`config.mk`:
```
export PLATFORM = ihp-sg13g2
export DESIGN_NAME = vec_decode_sequencer_flat
export DESIGN_NICKNAME = d
export VERILOG_FILES = /design/src/rtl/vec_decode_sequencer_pkg.sv /design/src/rtl/vec_decode_sequencer_if.sv /design/src/rtl/vec_decode_sequencer_op_decode.sv /design/src/rtl/vec_decode_sequencer.sv /design/src/flat_wrapper.sv
export SDC_FILE = /design/constraint.sdc
export NUM_CORES = 1
export LEC_CHECK = 0
export ABC_CLOCK_PERIOD_IN_PS = 1720
export BUFFER_PORTS_ARGS = -buffer_cell sg13g2_buf_2
export CORE_MARGIN = 22
export CORE_UTILIZATION = 50
export CTS_CLUSTER_SIZE = 8
export DETAILED_ROUTE_END_ITERATION = 10
export HOLD_SLACK_MARGIN = 0.08
export PLACE_DENSITY = 0.77
export SETUP_SLACK_MARGIN = 0.4
export SLEW_MARGIN = 5
export SYNTH_ARGS = -nofsm -noshare
export SYNTH_HDL_FRONTEND = slang
export SYNTH_SLANG_ARGS = --single-unit
```
`constraint.sdc`:
```
create_clock -name clk -period 1.72 [get_ports clk]
set_input_delay 0 -clock clk [delete_from_list [all_inputs] [get_ports clk]]
set_output_delay 0 -clock clk [all_outputs]
set_load 0.005 [all_outputs]
```
`src/rtl/vec_decode_sequencer_pkg.sv`:
```
// rtl/vec_decode_sequencer_pkg.sv - vector ISA opcodes, FU selects and datapath control word
package vec_isa_pkg;

  typedef enum logic [4:0] {
    OP_VLOAD  = 5'b00000,
    OP_VSTORE = 5'b00001,
    OP_VADD   = 5'b00010,
    OP_VSUB   = 5'b00011,
    OP_VMUL   = 5'b00100,
    OP_VSMUL  = 5'b00101,
    OP_VSADD  = 5'b00110,
    OP_VFADD  = 5'b00111,
    OP_VFSUB  = 5'b01000,
    OP_VAND   = 5'b01001,
    OP_VOR    = 5'b01010,
    OP_VXOR   = 5'b01011,
    OP_VSEQ   = 5'b01100,
    OP_VSNE   = 5'b01101,
    OP_VSGT   = 5'b01110,
    OP_VSLT   = 5'b01111
  } vec_opcode_e;

  localparam logic [2:0] FU_INT  = 3'd0;
  localparam logic [2:0] FU_FP   = 3'd1;
  localparam logic [2:0] FU_MUL  = 3'd2;
  localparam logic [2:0] FU_BIT  = 3'd4;
  localparam logic [2:0] FU_PRED = 3'd5;

  typedef struct packed {
    logic       mux_bit;
    logic       vreg_we;
    logic       preg_we;
    logic       sreg_we;
    logic       vreg_load_mux;
    logic       sreg_load_mux;
    logic       add_sub;
    logic       load_store;
    logic [2:0] fu_sel;
    logic [1:0] bitwise_sel;
    logic [1:0] pred_sel;
    logic       clock_enable;
    logic       clock_bypass;
  } vec_ctrl_t;

  // Quiescent word: all FUs idle with the clock gate bypassed.
  localparam vec_ctrl_t VEC_CTRL_IDLE = '{
    mux_bit:       1'b0,
    vreg_we:       1'b0,
    preg_we:       1'b0,
    sreg_we:       1'b0,
    vreg_load_mux: 1'b0,
    sreg_load_mux: 1'b0,
    add_sub:       1'b0,
    load_store:    1'b0,
    fu_sel:        3'd0,
    bitwise_sel:   2'd0,
    pred_sel:      2'd0,
    clock_enable:  1'b0,
    clock_bypass:  1'b1
  };

endpackage

```
`src/rtl/vec_decode_sequencer_if.sv`:
```
// rtl/vec_decode_sequencer_if.sv - instruction in / micro-op out bundle of the decode sequencer
interface vec_decode_sequencer_if #(
  parameter int LANES    = 4,
  parameter int VLEN_MAX = 32
);
  localparam int VL_W  = $clog2(VLEN_MAX + 1);
  localparam int GRP_W = ($clog2(VLEN_MAX / LANES) > 1) ? $clog2(VLEN_MAX / LANES) : 1;

  logic [31:0]      instr;
  logic             instr_valid;
  logic             instr_ready;
  logic [VL_W-1:0]  vl;

  logic             uop_valid;
  logic             uop_ready;
  logic [4:0]       uop_vd;
  logic [4:0]       uop_vs1;
  logic [4:0]       uop_vs2;
  logic             uop_mux_bit;
  logic             uop_vreg_we;
  logic             uop_preg_we;
  logic             uop_sreg_we;
  logic             uop_vreg_load_mux;
  logic             uop_sreg_load_mux;
  logic             uop_add_sub;
  logic             uop_load_store;
  logic [2:0]       uop_fu_sel;
  logic [1:0]       uop_bitwise_sel;
  logic [1:0]       uop_pred_sel;
  logic             uop_clock_enable;
  logic             uop_clock_bypass;
  logic [GRP_W-1:0] uop_group;
  logic [LANES-1:0] uop_lane_mask;
  logic             uop_last;

  logic             illegal_instr;
  logic             busy;

  modport master (
    input  instr, instr_valid, vl, uop_ready,
    output instr_ready, uop_valid, uop_vd, uop_vs1, uop_vs2,
           uop_mux_bit, uop_vreg_we, uop_preg_we, uop_sreg_we,
           uop_vreg_load_mux, uop_sreg_load_mux, uop_add_sub, uop_load_store,
           uop_fu_sel, uop_bitwise_sel, uop_pred_sel,
           uop_clock_enable, uop_clock_bypass,
           uop_group, uop_lane_mask, uop_last, illegal_instr, busy
  );

  modport slave (
    output instr, instr_valid, vl, uop_ready,
    input  instr_ready, uop_valid, uop_vd, uop_vs1, uop_vs2,
           uop_mux_bit, uop_vreg_we, uop_preg_we, uop_sreg_we,
           uop_vreg_load_mux, uop_sreg_load_mux, uop_add_sub, uop_load_store,
           uop_fu_sel, uop_bitwise_sel, uop_pred_sel,
           uop_clock_enable, uop_clock_bypass,
           uop_group, uop_lane_mask, uop_last, illegal_instr, busy
  );

endinterface

```
`src/rtl/vec_decode_sequencer_op_decode.sv`:
```
// rtl/vec_decode_sequencer_op_decode.sv - combinational opcode to control-word decoder
module vec_op_decode
  import vec_isa_pkg::*;
(
  input  logic [4:0] opcode,
  output vec_ctrl_t  ctrl,
  output logic       legal
);

  always_comb begin
    ctrl  = VEC_CTRL_IDLE;
    legal = ~opcode[4];

    // Everything legal other than load/store runs through a clocked FU.
    if (legal && (opcode[4:1] != 4'b0000)) begin
      ctrl.clock_enable = 1'b1;
      ctrl.clock_bypass = 1'b0;
      ctrl.vreg_we      = 1'b1;
    end

    case (opcode)
      OP_VLOAD: begin
        ctrl.load_store = 1'b1;
        ctrl.vreg_we    = 1'b1;
      end
      OP_VSTORE: begin
        ctrl.load_store = 1'b1;
      end
      OP_VADD, OP_VSUB, OP_VSADD: begin
        ctrl.fu_sel  = FU_INT;
        ctrl.add_sub = (opcode == OP_VSUB);
        ctrl.mux_bit = (opcode == OP_VSADD);
      end
      OP_VMUL, OP_VSMUL: begin
        ctrl.fu_sel  = FU_MUL;
        ctrl.mux_bit = (opcode == OP_VSMUL);
      end
      OP_VFADD, OP_VFSUB: begin
        ctrl.fu_sel  = FU_FP;
        ctrl.add_sub = (opcode == OP_VFSUB);
      end
      OP_VAND, OP_VOR, OP_VXOR: begin
        ctrl.fu_sel      = FU_BIT;
        ctrl.bitwise_sel = opcode[1:0];
      end
      OP_VSEQ, OP_VSNE, OP_VSGT, OP_VSLT: begin
        ctrl.fu_sel   = FU_PRED;
        ctrl.preg_we  = 1'b1;
        ctrl.vreg_we  = 1'b0;
        ctrl.pred_sel = opcode[1:0];
      end
      default: begin
      end
    endcase
  end

endmodule

```
`src/rtl/vec_decode_sequencer.sv`:
```
// rtl/vec_decode_sequencer.sv - vector instruction decode and per-lane-group micro-op issue
module vec_decode_sequencer
  import vec_isa_pkg::*;
#(
  parameter int LANES    = 4,
  parameter int VLEN_MAX = 32
) (
  input logic                    clk,
  input logic                    reset,
  vec_decode_sequencer_if.master bus
);

  localparam int VL_W  = $clog2(VLEN_MAX + 1);
  localparam int GRP_W = ($clog2(VLEN_MAX / LANES) > 1) ? $clog2(VLEN_MAX / LANES) : 1;

  typedef enum logic {S_IDLE, S_ISSUE} state_e;

  state_e           state_q, state_d;
  vec_ctrl_t        ctrl_q, ctrl_d;
  logic [4:0]       vd_q, vd_d, vs1_q, vs1_d, vs2_q, vs2_d;
  logic [VL_W-1:0]  vlc_q, vlc_d;
  logic [GRP_W-1:0] group_q, group_d;
  logic [LANES-1:0] mask_q, mask_d;
  logic             last_q, last_d;
  logic             valid_q, valid_d;
  logic             illegal_q, illegal_d;

  vec_ctrl_t        dec_ctrl;
  logic             dec_legal;
  logic [VL_W-1:0]  vl_clamp;
  logic             accept;
  logic             uop_fire;
  logic             unused_instr_bits;

  assign unused_instr_bits = ^{bus.instr[26], bus.instr[10:0]};

  vec_op_decode u_decode (
    .opcode (bus.instr[31:27]),
    .ctrl   (dec_ctrl),
    .legal  (dec_legal)
  );

  function automatic logic [LANES-1:0] group_mask(input int grp, input int vlc);
    group_mask = '0;
    for (int i = 0; i < LANES; i++) begin
      group_mask[i] = (grp * LANES + i) < vlc;
    end
  endfunction

  function automatic logic group_last(input int grp, input int vlc);
    return ((grp + 1) * LANES) >= vlc;
  endfunction

  assign vl_clamp = (int'(bus.vl) > VLEN_MAX) ? VL_W'(VLEN_MAX) : bus.vl;

  // The single comb path: a finishing last micro-op frees the stage this cycle.
  assign bus.instr_ready = (state_q == S_IDLE) ||
                           ((state_q == S_ISSUE) && bus.uop_ready && last_q);
  assign accept   = bus.instr_valid && bus.instr_ready;
  assign uop_fire = valid_q && bus.uop_ready;

  always_comb begin
    state_d   = state_q;
    ctrl_d    = ctrl_q;
    vd_d      = vd_q;
    vs1_d     = vs1_q;
    vs2_d     = vs2_q;
    vlc_d     = vlc_q;
    group_d   = group_q;
    mask_d    = mask_q;
    last_d    = last_q;
    valid_d   = valid_q;
    illegal_d = 1'b0;

    if (uop_fire) begin
      if (last_q) begin
        state_d = S_IDLE;
        valid_d = 1'b0;
      end else begin
        group_d = group_q + GRP_W'(1);
        mask_d  = group_mask(int'(group_q) + 1, int'(vlc_q));
        last_d  = group_last(int'(group_q) + 1, int'(vlc_q));
      end
    end

    // A new instruction overrides the return to IDLE for zero-bubble issue.
    if (accept) begin
      if (!dec_legal) begin
        illegal_d = 1'b1;
      end else if (vl_clamp != '0) begin
        state_d = S_ISSUE;
        valid_d = 1'b1;
        ctrl_d  = dec_ctrl;
        vd_d    = bus.instr[25:21];
        vs1_d   = bus.instr[20:16];
        vs2_d   = bus.instr[15:11];
        vlc_d   = vl_clamp;
        group_d = '0;
        mask_d  = group_mask(0, int'(vl_clamp));
        last_d  = group_last(0, int'(vl_clamp));
      end
    end
  end

  always_ff @(posedge clk) begin
    if (reset) begin
      state_q   <= S_IDLE;
      ctrl_q    <= VEC_CTRL_IDLE;
      vd_q      <= '0;
      vs1_q     <= '0;
      vs2_q     <= '0;
      vlc_q     <= '0;
      group_q   <= '0;
      mask_q    <= '0;
      last_q    <= 1'b0;
      valid_q   <= 1'b0;
      illegal_q <= 1'b0;
    end else begin
      state_q   <= state_d;
      ctrl_q    <= ctrl_d;
      vd_q      <= vd_d;
      vs1_q     <= vs1_d;
      vs2_q     <= vs2_d;
      vlc_q     <= vlc_d;
      group_q   <= group_d;
      mask_q    <= mask_d;
      last_q    <= last_d;
      valid_q   <= valid_d;
      illegal_q <= illegal_d;
    end
  end

  assign bus.uop_valid         = valid_q;
  assign bus.uop_vd            = vd_q;
  assign bus.uop_vs1           = vs1_q;
  assign bus.uop_vs2           = vs2_q;
  assign bus.uop_mux_bit       = ctrl_q.mux_bit;
  assign bus.uop_vreg_we       = ctrl_q.vreg_we;
  assign bus.uop_preg_we       = ctrl_q.preg_we;
  assign bus.uop_sreg_we       = ctrl_q.sreg_we;
  assign bus.uop_vreg_load_mux = ctrl_q.vreg_load_mux;
  assign bus.uop_sreg_load_mux = ctrl_q.sreg_load_mux;
  assign bus.uop_add_sub       = ctrl_q.add_sub;
  assign bus.uop_load_store    = ctrl_q.load_store;
  assign bus.uop_fu_sel        = ctrl_q.fu_sel;
  assign bus.uop_bitwise_sel   = ctrl_q.bitwise_sel;
  assign bus.uop_pred_sel      = ctrl_q.pred_sel;
  assign bus.uop_clock_enable  = ctrl_q.clock_enable;
  assign bus.uop_clock_bypass  = ctrl_q.clock_bypass;
  assign bus.uop_group         = group_q;
  assign bus.uop_lane_mask     = mask_q;
  assign bus.uop_last          = last_q;
  assign bus.illegal_instr     = illegal_q;
  assign bus.busy              = (state_q != S_IDLE);

endmodule
```
`src/flat_wrapper.sv`:
```
// flat-port wrapper written by rule: the top's interface ports become plain ports
module vec_decode_sequencer_flat import vec_isa_pkg::*;
#(
  parameter int LANES    = 4,
  parameter int VLEN_MAX = 32
)
  (clk, reset, bus_instr, bus_instr_valid, bus_vl, bus_uop_ready, bus_instr_ready, bus_uop_valid, bus_uop_vd, bus_uop_vs1, bus_uop_vs2, bus_uop_mux_bit, bus_uop_vreg_we, bus_uop_preg_we, bus_uop_sreg_we, bus_uop_vreg_load_mux, bus_uop_sreg_load_mux, bus_uop_add_sub, bus_uop_load_store, bus_uop_fu_sel, bus_uop_bitwise_sel, bus_uop_pred_sel, bus_uop_clock_enable, bus_uop_clock_bypass, bus_uop_group, bus_uop_lane_mask, bus_uop_last, bus_illegal_instr, bus_busy);
  vec_decode_sequencer_if #(.LANES(LANES), .VLEN_MAX(VLEN_MAX)) bus_i ();
  input logic clk;
  input logic reset;
  input wire logic [$bits(bus_i.instr)-1:0] bus_instr;
  input wire logic [$bits(bus_i.instr_valid)-1:0] bus_instr_valid;
  input wire logic [$bits(bus_i.vl)-1:0] bus_vl;
  input wire logic [$bits(bus_i.uop_ready)-1:0] bus_uop_ready;
  output wire logic [$bits(bus_i.instr_ready)-1:0] bus_instr_ready;
  output wire logic [$bits(bus_i.uop_valid)-1:0] bus_uop_valid;
  output wire logic [$bits(bus_i.uop_vd)-1:0] bus_uop_vd;
  output wire logic [$bits(bus_i.uop_vs1)-1:0] bus_uop_vs1;
  output wire logic [$bits(bus_i.uop_vs2)-1:0] bus_uop_vs2;
  output wire logic [$bits(bus_i.uop_mux_bit)-1:0] bus_uop_mux_bit;
  output wire logic [$bits(bus_i.uop_vreg_we)-1:0] bus_uop_vreg_we;
  output wire logic [$bits(bus_i.uop_preg_we)-1:0] bus_uop_preg_we;
  output wire logic [$bits(bus_i.uop_sreg_we)-1:0] bus_uop_sreg_we;
  output wire logic [$bits(bus_i.uop_vreg_load_mux)-1:0] bus_uop_vreg_load_mux;
  output wire logic [$bits(bus_i.uop_sreg_load_mux)-1:0] bus_uop_sreg_load_mux;
  output wire logic [$bits(bus_i.uop_add_sub)-1:0] bus_uop_add_sub;
  output wire logic [$bits(bus_i.uop_load_store)-1:0] bus_uop_load_store;
  output wire logic [$bits(bus_i.uop_fu_sel)-1:0] bus_uop_fu_sel;
  output wire logic [$bits(bus_i.uop_bitwise_sel)-1:0] bus_uop_bitwise_sel;
  output wire logic [$bits(bus_i.uop_pred_sel)-1:0] bus_uop_pred_sel;
  output wire logic [$bits(bus_i.uop_clock_enable)-1:0] bus_uop_clock_enable;
  output wire logic [$bits(bus_i.uop_clock_bypass)-1:0] bus_uop_clock_bypass;
  output wire logic [$bits(bus_i.uop_group)-1:0] bus_uop_group;
  output wire logic [$bits(bus_i.uop_lane_mask)-1:0] bus_uop_lane_mask;
  output wire logic [$bits(bus_i.uop_last)-1:0] bus_uop_last;
  output wire logic [$bits(bus_i.illegal_instr)-1:0] bus_illegal_instr;
  output wire logic [$bits(bus_i.busy)-1:0] bus_busy;
  assign bus_i.instr = bus_instr;
  assign bus_i.instr_valid = bus_instr_valid;
  assign bus_i.vl = bus_vl;
  assign bus_i.uop_ready = bus_uop_ready;
  assign bus_instr_ready = bus_i.instr_ready;
  assign bus_uop_valid = bus_i.uop_valid;
  assign bus_uop_vd = bus_i.uop_vd;
  assign bus_uop_vs1 = bus_i.uop_vs1;
  assign bus_uop_vs2 = bus_i.uop_vs2;
  assign bus_uop_mux_bit = bus_i.uop_mux_bit;
  assign bus_uop_vreg_we = bus_i.uop_vreg_we;
  assign bus_uop_preg_we = bus_i.uop_preg_we;
  assign bus_uop_sreg_we = bus_i.uop_sreg_we;
  assign bus_uop_vreg_load_mux = bus_i.uop_vreg_load_mux;
  assign bus_uop_sreg_load_mux = bus_i.uop_sreg_load_mux;
  assign bus_uop_add_sub = bus_i.uop_add_sub;
  assign bus_uop_load_store = bus_i.uop_load_store;
  assign bus_uop_fu_sel = bus_i.uop_fu_sel;
  assign bus_uop_bitwise_sel = bus_i.uop_bitwise_sel;
  assign bus_uop_pred_sel = bus_i.uop_pred_sel;
  assign bus_uop_clock_enable = bus_i.uop_clock_enable;
  assign bus_uop_clock_bypass = bus_i.uop_clock_bypass;
  assign bus_uop_group = bus_i.uop_group;
  assign bus_uop_lane_mask = bus_i.uop_lane_mask;
  assign bus_uop_last = bus_i.uop_last;
  assign bus_illegal_instr = bus_i.illegal_instr;
  assign bus_busy = bus_i.busy;
  vec_decode_sequencer #(.LANES(LANES), .VLEN_MAX(VLEN_MAX)) u_core (.clk(clk), .reset(reset), .bus(bus_i));
endmodule
```
==> results of run 1 <==
sequential cells by signal (all words and copies together), names as in the netlist:
name / cells
u_core.bus.uop_vreg_we: 1
u_core.vlc_q: 6
u_core.bus.uop_pred_sel: 2
u_core.bus.uop_load_store: 1
u_core.bus.uop_last: 1
u_core.bus.uop_clock_bypass: 1
u_core.bus.uop_group: 3
u_core.bus.uop_vd: 5
u_core.bus.uop_add_sub: 1
u_core.bus.uop_clock_enable: 1
u_core.bus.uop_preg_we: 1
u_core.bus.uop_mux_bit: 1
u_core.bus.uop_vs1: 5
u_core.bus.uop_lane_mask: 4
u_core.bus.uop_valid: 1
u_core.bus.busy: 1
u_core.bus.uop_vs2: 5
u_core.bus.uop_bitwise_sel: 2
u_core.bus.illegal_instr: 1
u_core.bus.uop_fu_sel: 3
power groups by stage:
stage	Sequential [mW]	Clock (mW)	Combinational, mW
after floorplan	1.53	0	0.142
after detailed placement	1.53	0	0.208
after global routing	1.51	0.482	0.282
after CTS	1.51	0.451	0.251
after global placement	1.53	0	0.204
final	1.51	0.435	0.256
what timing repair did:
action                                  4_1_cts  5_1_grt
pin swaps                                     1        1
hold endpoints to repair                     37        0
gates resized for setup                       2        7
setup buffers                                 1        0
endpoints found under the setup margin       33       29
hold buffers                                 30        0
final cells by class:
type,count,area [sq um],area share (%)
tie cells,49,356,5.76
inverters,10,54.4,0.881
repair buffers,136,1410,22.8
clock inverters,2,10.9,0.176
multi-input cells,214,1960,31.7
clock buffers,9,131,2.12
flip-flops and latches,46,2260,36.5
critical path, stage by stage (launching register included):
cell and delay (ps):
dfrbpq_1 270, nor2b_1 190, a21o_1 140, a22oi_1 70
o21ai_1 200, nor3_1 70, a221oi_1 140
routing by layer:
| metal | up-vias | track usage (%) | routed length, um |
|---|---|---|---|
| Metal1 | 1339 | - | - |
| Metal2 | 1099 | 19.6 | 5730 |
| Metal3 | 39 | 10.2 | 4230 |
| Metal4 | 0 | 0 | 200 |
| Metal5 | - | 0 | 0 |
final timing paths:
check	startpoint	endpoint	slack [ps]	cells past startpoint
setup reg to reg	u_core.bus.uop_group[0]	u_core.bus.uop_last	510	6
hold / removal	bus_vl[4]	u_core.bus.uop_lane_mask[2]	110	5
setup / recovery	u_core.bus.uop_group[0]	u_core.bus.uop_last	510	6
hold reg to reg	u_core.bus.uop_pred_sel[1]	u_core.bus.uop_pred_sel[1]	300	2
placed cells by master (no fill, tap or decap), types with 4 or more instances in the layout:
cell type,synthesis,layout
nand3_1,10,10
buf_1,10,29
dlygate4sd3_1,0,30
nor2_1,20,20
o21ai_1,14,14
nor2b_1,5,5
buf_2,4,75
inv_1,10,12
dfrbpq_1,46,45
nand2_1,59,58
a21oi_1,44,44
tiehi,1,46
nand4_1,7,7
a22oi_1,4,4
nand3b_1,4,4
a221oi_1,5,5
buf_4,2,11
nor4_1,4,4
nor3_1,9,9
nand2b_1,9,9
through the flow:
stage	hold WS, ps	instances
floorplan	91.5	344
global placement	151	422
detailed placement	155	424
CTS	89.6	466
global route	93.8	466
finish	107	466
cells by family after synthesis:
family	Yosys count	synth area share [%]
simple gates	139	25.8
xor+xnor	4	1.25
other cells	2	0.312
buf+inv	35	9.17
compound gates	70	14.6
mux	1	0.390
flops	46	48.5
==> run metrics, run 1 <==
max-cap check violation count 0; CTS H-tree lvls 3; ys flop type dfrbpq_1; Fin. Hold Viols 0; Antenna Nets Post-Route 0; Worst Path Max Fanout 8; Port-buffer cells 70; fmax 0.824 GHz; Die Width 140 um; final core utilization 68.1%; Placed Area 5520 sq um; Pwr Total 2.20 mW; antenna cells 0; most common cell in the netlist nand2_1; post-synthesis cell area 4650 sq um; cell-internal power 1.82 mW; Slew Viols, Final 0; HPWL after detailed placement 7620 um; Sw Share 17.5%; minimum clock period 1210 ps; Synth Warn # 1; Leakage 211 nW; RSZ-0062 raised after global routing true; die area 19700 sq um; Iter 0 DRT Violations 122; pre-CTS setup slack 165 ps; core area 9070 sq um; Initial Utilization 51.2%; share of cells above drive strength 1 20.0%; Syn Area/Cell 15.7 sq um; CTS tree done; CTS clk-pin slew, worst paths 50 ps; post-synth top area share 48.5%; Comb power frac 11.6%; TritonCTS Sinks 46; crit start category register; first-pass GRT wire length 15800 um; Setup crit end kind register; arrival time worst endpoint 1300 ps; Final period util 70.6%; Root Buffer buf_4; Max-Slew Margin vs Limit 89.8%; Tightest Pin Transition 257 ps; cell taking the most area after synthesis dfrbpq_1; Total GRT Usage 7.15%; DR vias/cell 5.32; Hold Crit Class input port to register; post-synthesis cell type count 32; total CTS buffers 9; number of global-route vias before repair 2536; sequential share of the synthesized area 48.5%; Setup-failing EPs final 0; dominant cells by area after synthesis dfrbpq_1 48%, nand2_1 9.2%, a21oi_1 8.6%, buf_8 4.1%, nor2_1 3.1%; status completed; max-fanout violation count 0; Cells after Synth 297; worst vdd ir 5.83 mV; CP Class register to register; grt ovf 0; FP Rows 25; DR vias 2477; I/O pin cnt 86; synth-to-layout area growth 32.9%; WL/cell 21.8 um; Synth Register Bits 46; fin area 6180 sq um; DRC viols 0; initial antenna violation count 0; DIE HEIGHT 140 um; nets 508; Clock Power Share 19.7%; P_sw 386 uW; final setup TNS 0 ps; Pwr per Cell Area 356 nW/um^2; final WL 10200 um; RePlAce Congestion 0.535; largest net degree at the start of global routing 9; Post-synth top cells 59 x nand2_1, 46 x dfrbpq_1, 44 x a21oi_1; Layout fillers 473; Worst EP required 1810 ps; 1st-pass router iterations 4; Clock Skews 3.76 ps; sequential share of power 68.6%; fin worst setup slack 506 ps; Tap Cells 0; Worst-Skew Late Latency 230 ps; worst-case clock buffer depth 2
(Power assumes the default switching activity.)
==> run 2, diff against run 1 <==
--- a/config.mk
+++ b/config.mk
@@ -5,7 +5,7 @@
 export SDC_FILE = /design/constraint.sdc
 export NUM_CORES = 1
 export LEC_CHECK = 0
-export ABC_CLOCK_PERIOD_IN_PS = 1720
+export ABC_CLOCK_PERIOD_IN_PS = 1200
 export BUFFER_PORTS_ARGS = -buffer_cell sg13g2_buf_2
 export CORE_MARGIN = 22
 export CORE_UTILIZATION = 50
==> constraint.sdc (replaced) <==
create_clock -name clk -period 1.2 [get_ports clk]
set_input_delay 0 -clock clk [delete_from_list [all_inputs] [get_ports clk]]
set_output_delay 0 -clock clk [all_outputs]
set_load 0.005 [all_outputs]
==> run 2 against run 1 <==
Utilization increased by 12 points. Non-clock buffer count up 29. Routed wire length up 21%. Combinational power rose by 110%. Maximum frequency grew 6.8%. Power up 54%. Sequential cell count is the same. Clock skew up 4.2 ps. Clock power grew 56%. Largest power group unchanged. Highest routed layer is now Metal5.
==> run metrics, run 2 (synthesis results as in run 1) <==
Crit path top cell by count buf_1; final WL 12300 um; WHS Path Cells 3; Pwr per Cell Area 469 nW/um^2; hold slack 6.31 ps; slowest CP cell dfrbpq_2; Metal4 usage 0%; Hold Path End u_core.bus.uop_last; DR vias/cell 5.51; DRC viols 0; number of global-route vias before repair 2669; CTS clk-pin slew, worst paths 50 ps; Worst EP required 1300 ps; initial antenna violation count 0; commonest non-fill, non-tap cells in the layout 78 x buf_2, 46 x tiehi, 40 x buf_1, 39 x nand2_2, 38 x dfrbpq_1; Root Buffer buf_4; Leakage 183 nW; largest net degree at the start of global routing 9; worst-case clock buffer depth 2; Final period util 94.7%; I/O pin cnt 86; fmax 0.880 GHz; RePlAce Congestion 0.529; CP Class register to register; first-pass GRT wire length 17800 um; P_sw 632 uW; Max-Slew Margin vs Limit 89.2%; grt ovf 0; antenna cells 0; HPWL after detailed placement 7550 um; sequential share of power 63.9%; die area 19700 sq um; final core utilization 79.9%; critical path's largest stage delay 200 ps; Slew Viols, Final 0; DIE HEIGHT 140 um; critical path cell sequence nand2_2 -> buf_2 -> nand2_2 -> nand4_1 -> buf_1 -> buf_1 -> buf_1 -> buf_1 -> buf_1 -> buf_2 -> a21oi_2; Biggest register u_core.vlc_q; Worst Reg-to-Reg Cells 11; DR vias 2755; crit start category register; Antenna Nets Post-Route 0; 1st-pass router iterations 4; CTS tree done; arrival time worst endpoint 1240 ps; FF-to-FF End u_core.bus.busy; worst min-delay path startpoint bus_uop_ready; cell-internal power 2.77 mW; worst reg2reg startpoint u_core.bus.uop_last; Total GRT Usage 8.18%; worst vdd ir 3.69 mV; core area 9070 sq um; Port-buffer cells 70; Tightest Pin Transition 271 ps; Setup crit end kind register; Worst-Skew Late Latency 230 ps; FF-to-FF setup slack 60 ps; number of cells on the critical path 11; max-fanout violation count 0; hold_buf cts 30; FP Rows 25; CTS H-tree lvls 3; GRT Metal3 Usage 10.7%; minimum clock period 1140 ps; Pwr Total 3.40 mW; Largest register FFs 6; Worst Path Max Fanout 3; Comb power frac 16.1%; final setup TNS 0 ps; total CTS buffers 9; critical path's top delay family buffers and inverters; Clock Power Share 20.0%; Metal2 Use GR 23.7%; TritonCTS Sinks 46; Clock Skews 7.96 ps; share of cells above drive strength 1 39.6%; Sw Share 18.6%; Tap Cells 0; RSZ-0062 raised after global routing true; Buf/Inv on CP 7; Setup-failing EPs final 0; Hold Crit Class input port to register; most common library cell in the layout ignoring fill and taps buf_2; max-cap check violation count 0; nets 537; Fin. Hold Viols 0; status completed; synth-to-layout area growth 56.0%; Die Width 140 um; WL/cell 24.6 um; Initial Utilization 51.2%; Iter 0 DRT Violations 222; GR peak layer Metal2
run 2: cell count changes in the layout (fill, tap and decap cells not counted), moves of 3 or more:
cell / change
a21oi_1: -27
a21oi_2: +27
buf_1: +11
buf_16: +7
buf_2: +3
buf_8: +11
dfrbpq_1: -7
dfrbpq_2: +7
nand2_1: -36
nand2_2: +36
nor2_1: -4
nor2_2: +4
nor3_1: -4
nor3_2: +4
run 2: power groups by stage:
stage	Clock [mW]	Sequential, mW	Combinational, mW
after global routing	0.760	2.17	0.587
final	0.680	2.17	0.547
after detailed placement	0	2.19	0.311
after CTS	0.706	2.17	0.469
after floorplan	0	2.19	0.208
after global placement	0	2.19	0.305
run 2: how the worst max path moves through the flow:
stage	from	to	slack, ps
floorplan	u_core.bus.uop_last	u_core.bus.uop_add_sub	140
global placement	u_core.bus.uop_last	u_core.bus.uop_vs2[0]	80
detailed placement	u_core.bus.uop_last	u_core.bus.uop_vs2[4]	30
CTS	u_core.vlc_q[4]	u_core.bus.uop_lane_mask[0]	100
global route	u_core.bus.uop_last	u_core.bus.busy	-8
finish	u_core.bus.uop_last	u_core.bus.busy	60
run 2: metal layers:
metal	vias up	part of all wire, %	wire, um
Metal1	1398	-	-
Metal3	96	37	4580
Metal4	2	5.3	650
Metal2	1259	57	7050
Metal5	-	0.19	24
run 2: what timing repair did:
item	in CTS	in global routing
hold endpoints to repair	38	1
resized for setup	75	50
setup buffers	23	10
gates cloned	0	0
setup endpoints to repair	43	46
pin swaps	45	26
run 2: cell type report:
type | instances | area [sq um]
clock buffer | 14 | 167
clock inverter | 2 | 10.9
timing repair buffer | 165 | 2090
fill | 334 | 1820
inverter | 10 | 56.2
multi-input combinational | 214 | 2310
sequential | 46 | 2270
tie | 49 | 356
run 2: through the flow:
stage	worst slack [ps]	cells	instance area, sq um
floorplan	141	344	5050
global placement	79.4	421	5580
detailed placement	28.8	421	5580
CTS	103	490	6890
global route	-8.01	500	7250
finish	64.1	500	7250
run 2: worst register-to-register path: stages, from the launching register on:
cell and delay (ps):
dfrbpq_2 200, nand2_2 50, buf_2 80, nand2_2 40, nand4_1 120, buf_1 100
buf_1 60, buf_1 70, buf_1 60, buf_1 70, buf_2 90, a21oi_2 70
==> run 3, diff against run 2 <==
==> constraint.sdc (replaced) <==
create_clock -name clk -period 1.2 [get_ports clk]
set_input_delay 0.18 -clock clk [delete_from_list [all_inputs] [get_ports clk]]
set_output_delay 0.18 -clock clk [all_outputs]
set_load 0.005 [all_outputs]
==> run 3 against run 2 <==
Critical path depth fell by 4. Routed wire length fell by 10%. Die area did not move. Combinational power fell by 11%. Global-route usage fell by 0.78 points. Power fell by 2.2%. Design area fell by 5.1%. Sequential share of layout area rose by 1.7 points. Setup slack improved by 42 ps. Via count fell by 6.2%. Register-to-register slack improved by 40 ps. Highest routed layer is now Metal4. Utilization fell by 4.1 points.
==> run metrics, run 3 (synthesis results as in run 1) <==
Layout fillers 416; 1st-pass router iterations 4; total CTS buffers 9; HPWL after detailed placement 7760 um; Fin. Hold Viols 0; die area 19700 sq um; fin worst setup slack 106 ps; antenna cells 0; WL/cell 23.1 um; max-fanout violation count 0; FP Rows 25; DR vias/cell 5.40; Iter 0 DRT Violations 205; synth-to-layout area growth 48.0%; number of global-route vias before repair 2617; max-cap check violation count 0; worst-case clock buffer depth 2; grt ovf 0; worst vdd ir 4.59 mV; Worst EP required 1310 ps; nets 517; I/O pin cnt 86; Hold Crit Class input port to register; first-pass GRT wire length 16300 um; Max-Slew Margin vs Limit 91.2%; Setup-failing EPs final 0; Biggest register u_core.vlc_q; Port-buffer cells 70; Initial Utilization 51.2%; Setup crit end kind register; largest net degree at the start of global routing 9; final core utilization 75.8%; CTS H-tree lvls 3; fmax 0.914 GHz; Slew Viols, Final 0; Die Width 140 um; DR vias 2585; crit start category register; Antenna Nets Post-Route 0; CTS clk-pin slew, worst paths 50 ps; Tap Cells 0; Tightest Pin Transition 221 ps; Worst-Skew Late Latency 230 ps; status completed; final WL 11100 um; hold slack 116 ps; RePlAce Congestion 0.516; DIE HEIGHT 140 um; CTS tree done; DRC viols 0; CP Class register to register; Clock Skews 7.74 ps; RSZ-0062 raised after global routing true; Final period util 91.2%; pre-CTS setup slack -121 ps; TritonCTS Sinks 46; minimum clock period 1090 ps; share of cells above drive strength 1 41.1%; most common library cell in the layout ignoring fill and taps buf_2; initial antenna violation count 0; Largest register FFs 6; Total GRT Usage 7.40%; arrival time worst endpoint 1200 ps; Root Buffer buf_4; core area 9070 sq um; Pwr per Cell Area 483 nW/um^2; Leakage 189 nW; Worst Path Max Fanout 8; commonest non-fill, non-tap cells in the layout 81 x buf_2, 46 x tiehi, 41 x buf_1, 37 x dfrbpq_1, 31 x nand2_1
-- run 3: metal layers --
layer / routed length, um / up-vias / global-route usage (%)
Metal5: 0 / - / 0
Metal3: 4260 / 92 / 10.3
Metal4: 539 / 0 / 0.644
Metal2: 6280 / 1133 / 20.0
Metal1: - / 1360 / -
-- run 3: final timing paths --
path,slack [ps],endpoint,start,depth (start not counted)
worst min register to register,300,u_core.bus.uop_pred_sel[1],u_core.bus.uop_pred_sel[1],2
worst max-delay path,110,u_core.bus.uop_pred_sel[1],u_core.bus.uop_last,7
worst max register to register,110,u_core.bus.uop_pred_sel[1],u_core.bus.uop_last,7
worst min-delay path,120,u_core.bus.uop_vs1[0],bus_instr[16],3
-- run 3: cell type report --
type	instances	area (sq um)	share of cell area (%)
timing repair buffer	145	1770	25.7
inverter	10	54.4	0.791
multi-input combinational	214	2260	32.9
clock inverter	2	10.9	0.158
sequential	46	2270	33.0
clock buffer	13	160	2.32
tie	49	356	5.17
-- run 3: power by group --
group / switching (mW) / internal (mW) / total, mW
Sequential: 0.0269 / 2.14 / 2.17
Clock: 0.349 / 0.318 / 0.668
Combinational: 0.235 / 0.251 / 0.486
Total: 0.611 / 2.71 / 3.32
-- run 3: what timing repair did --
action | in CTS | in global routing
hold buffers | 0 | 0
setup endpoints to repair | 48 | 50
pin swaps | 45 | 35
resized for setup | 78 | 49
setup buffers | 22 | 12
-- run 3: critical path: stages (launching register included) --
cell and delay, ps:
dfrbpq_2 210, nand2_2 70, a21o_1 140, nor2_2 60
and2_2 150, buf_8 100, nand4_1 140, a21oi_2 100
-- run 3: stage by stage --
step	std cells	total power, mW	cell area, sq um	setup TNS [ps]
after floorplan	344	2.41	5120	0
after global placement	429	2.50	5620	0
after detailed placement	430	2.51	5630	-958
after CTS	467	3.28	6460	0
after global routing	479	3.44	6880	0
final	479	3.32	6880	0
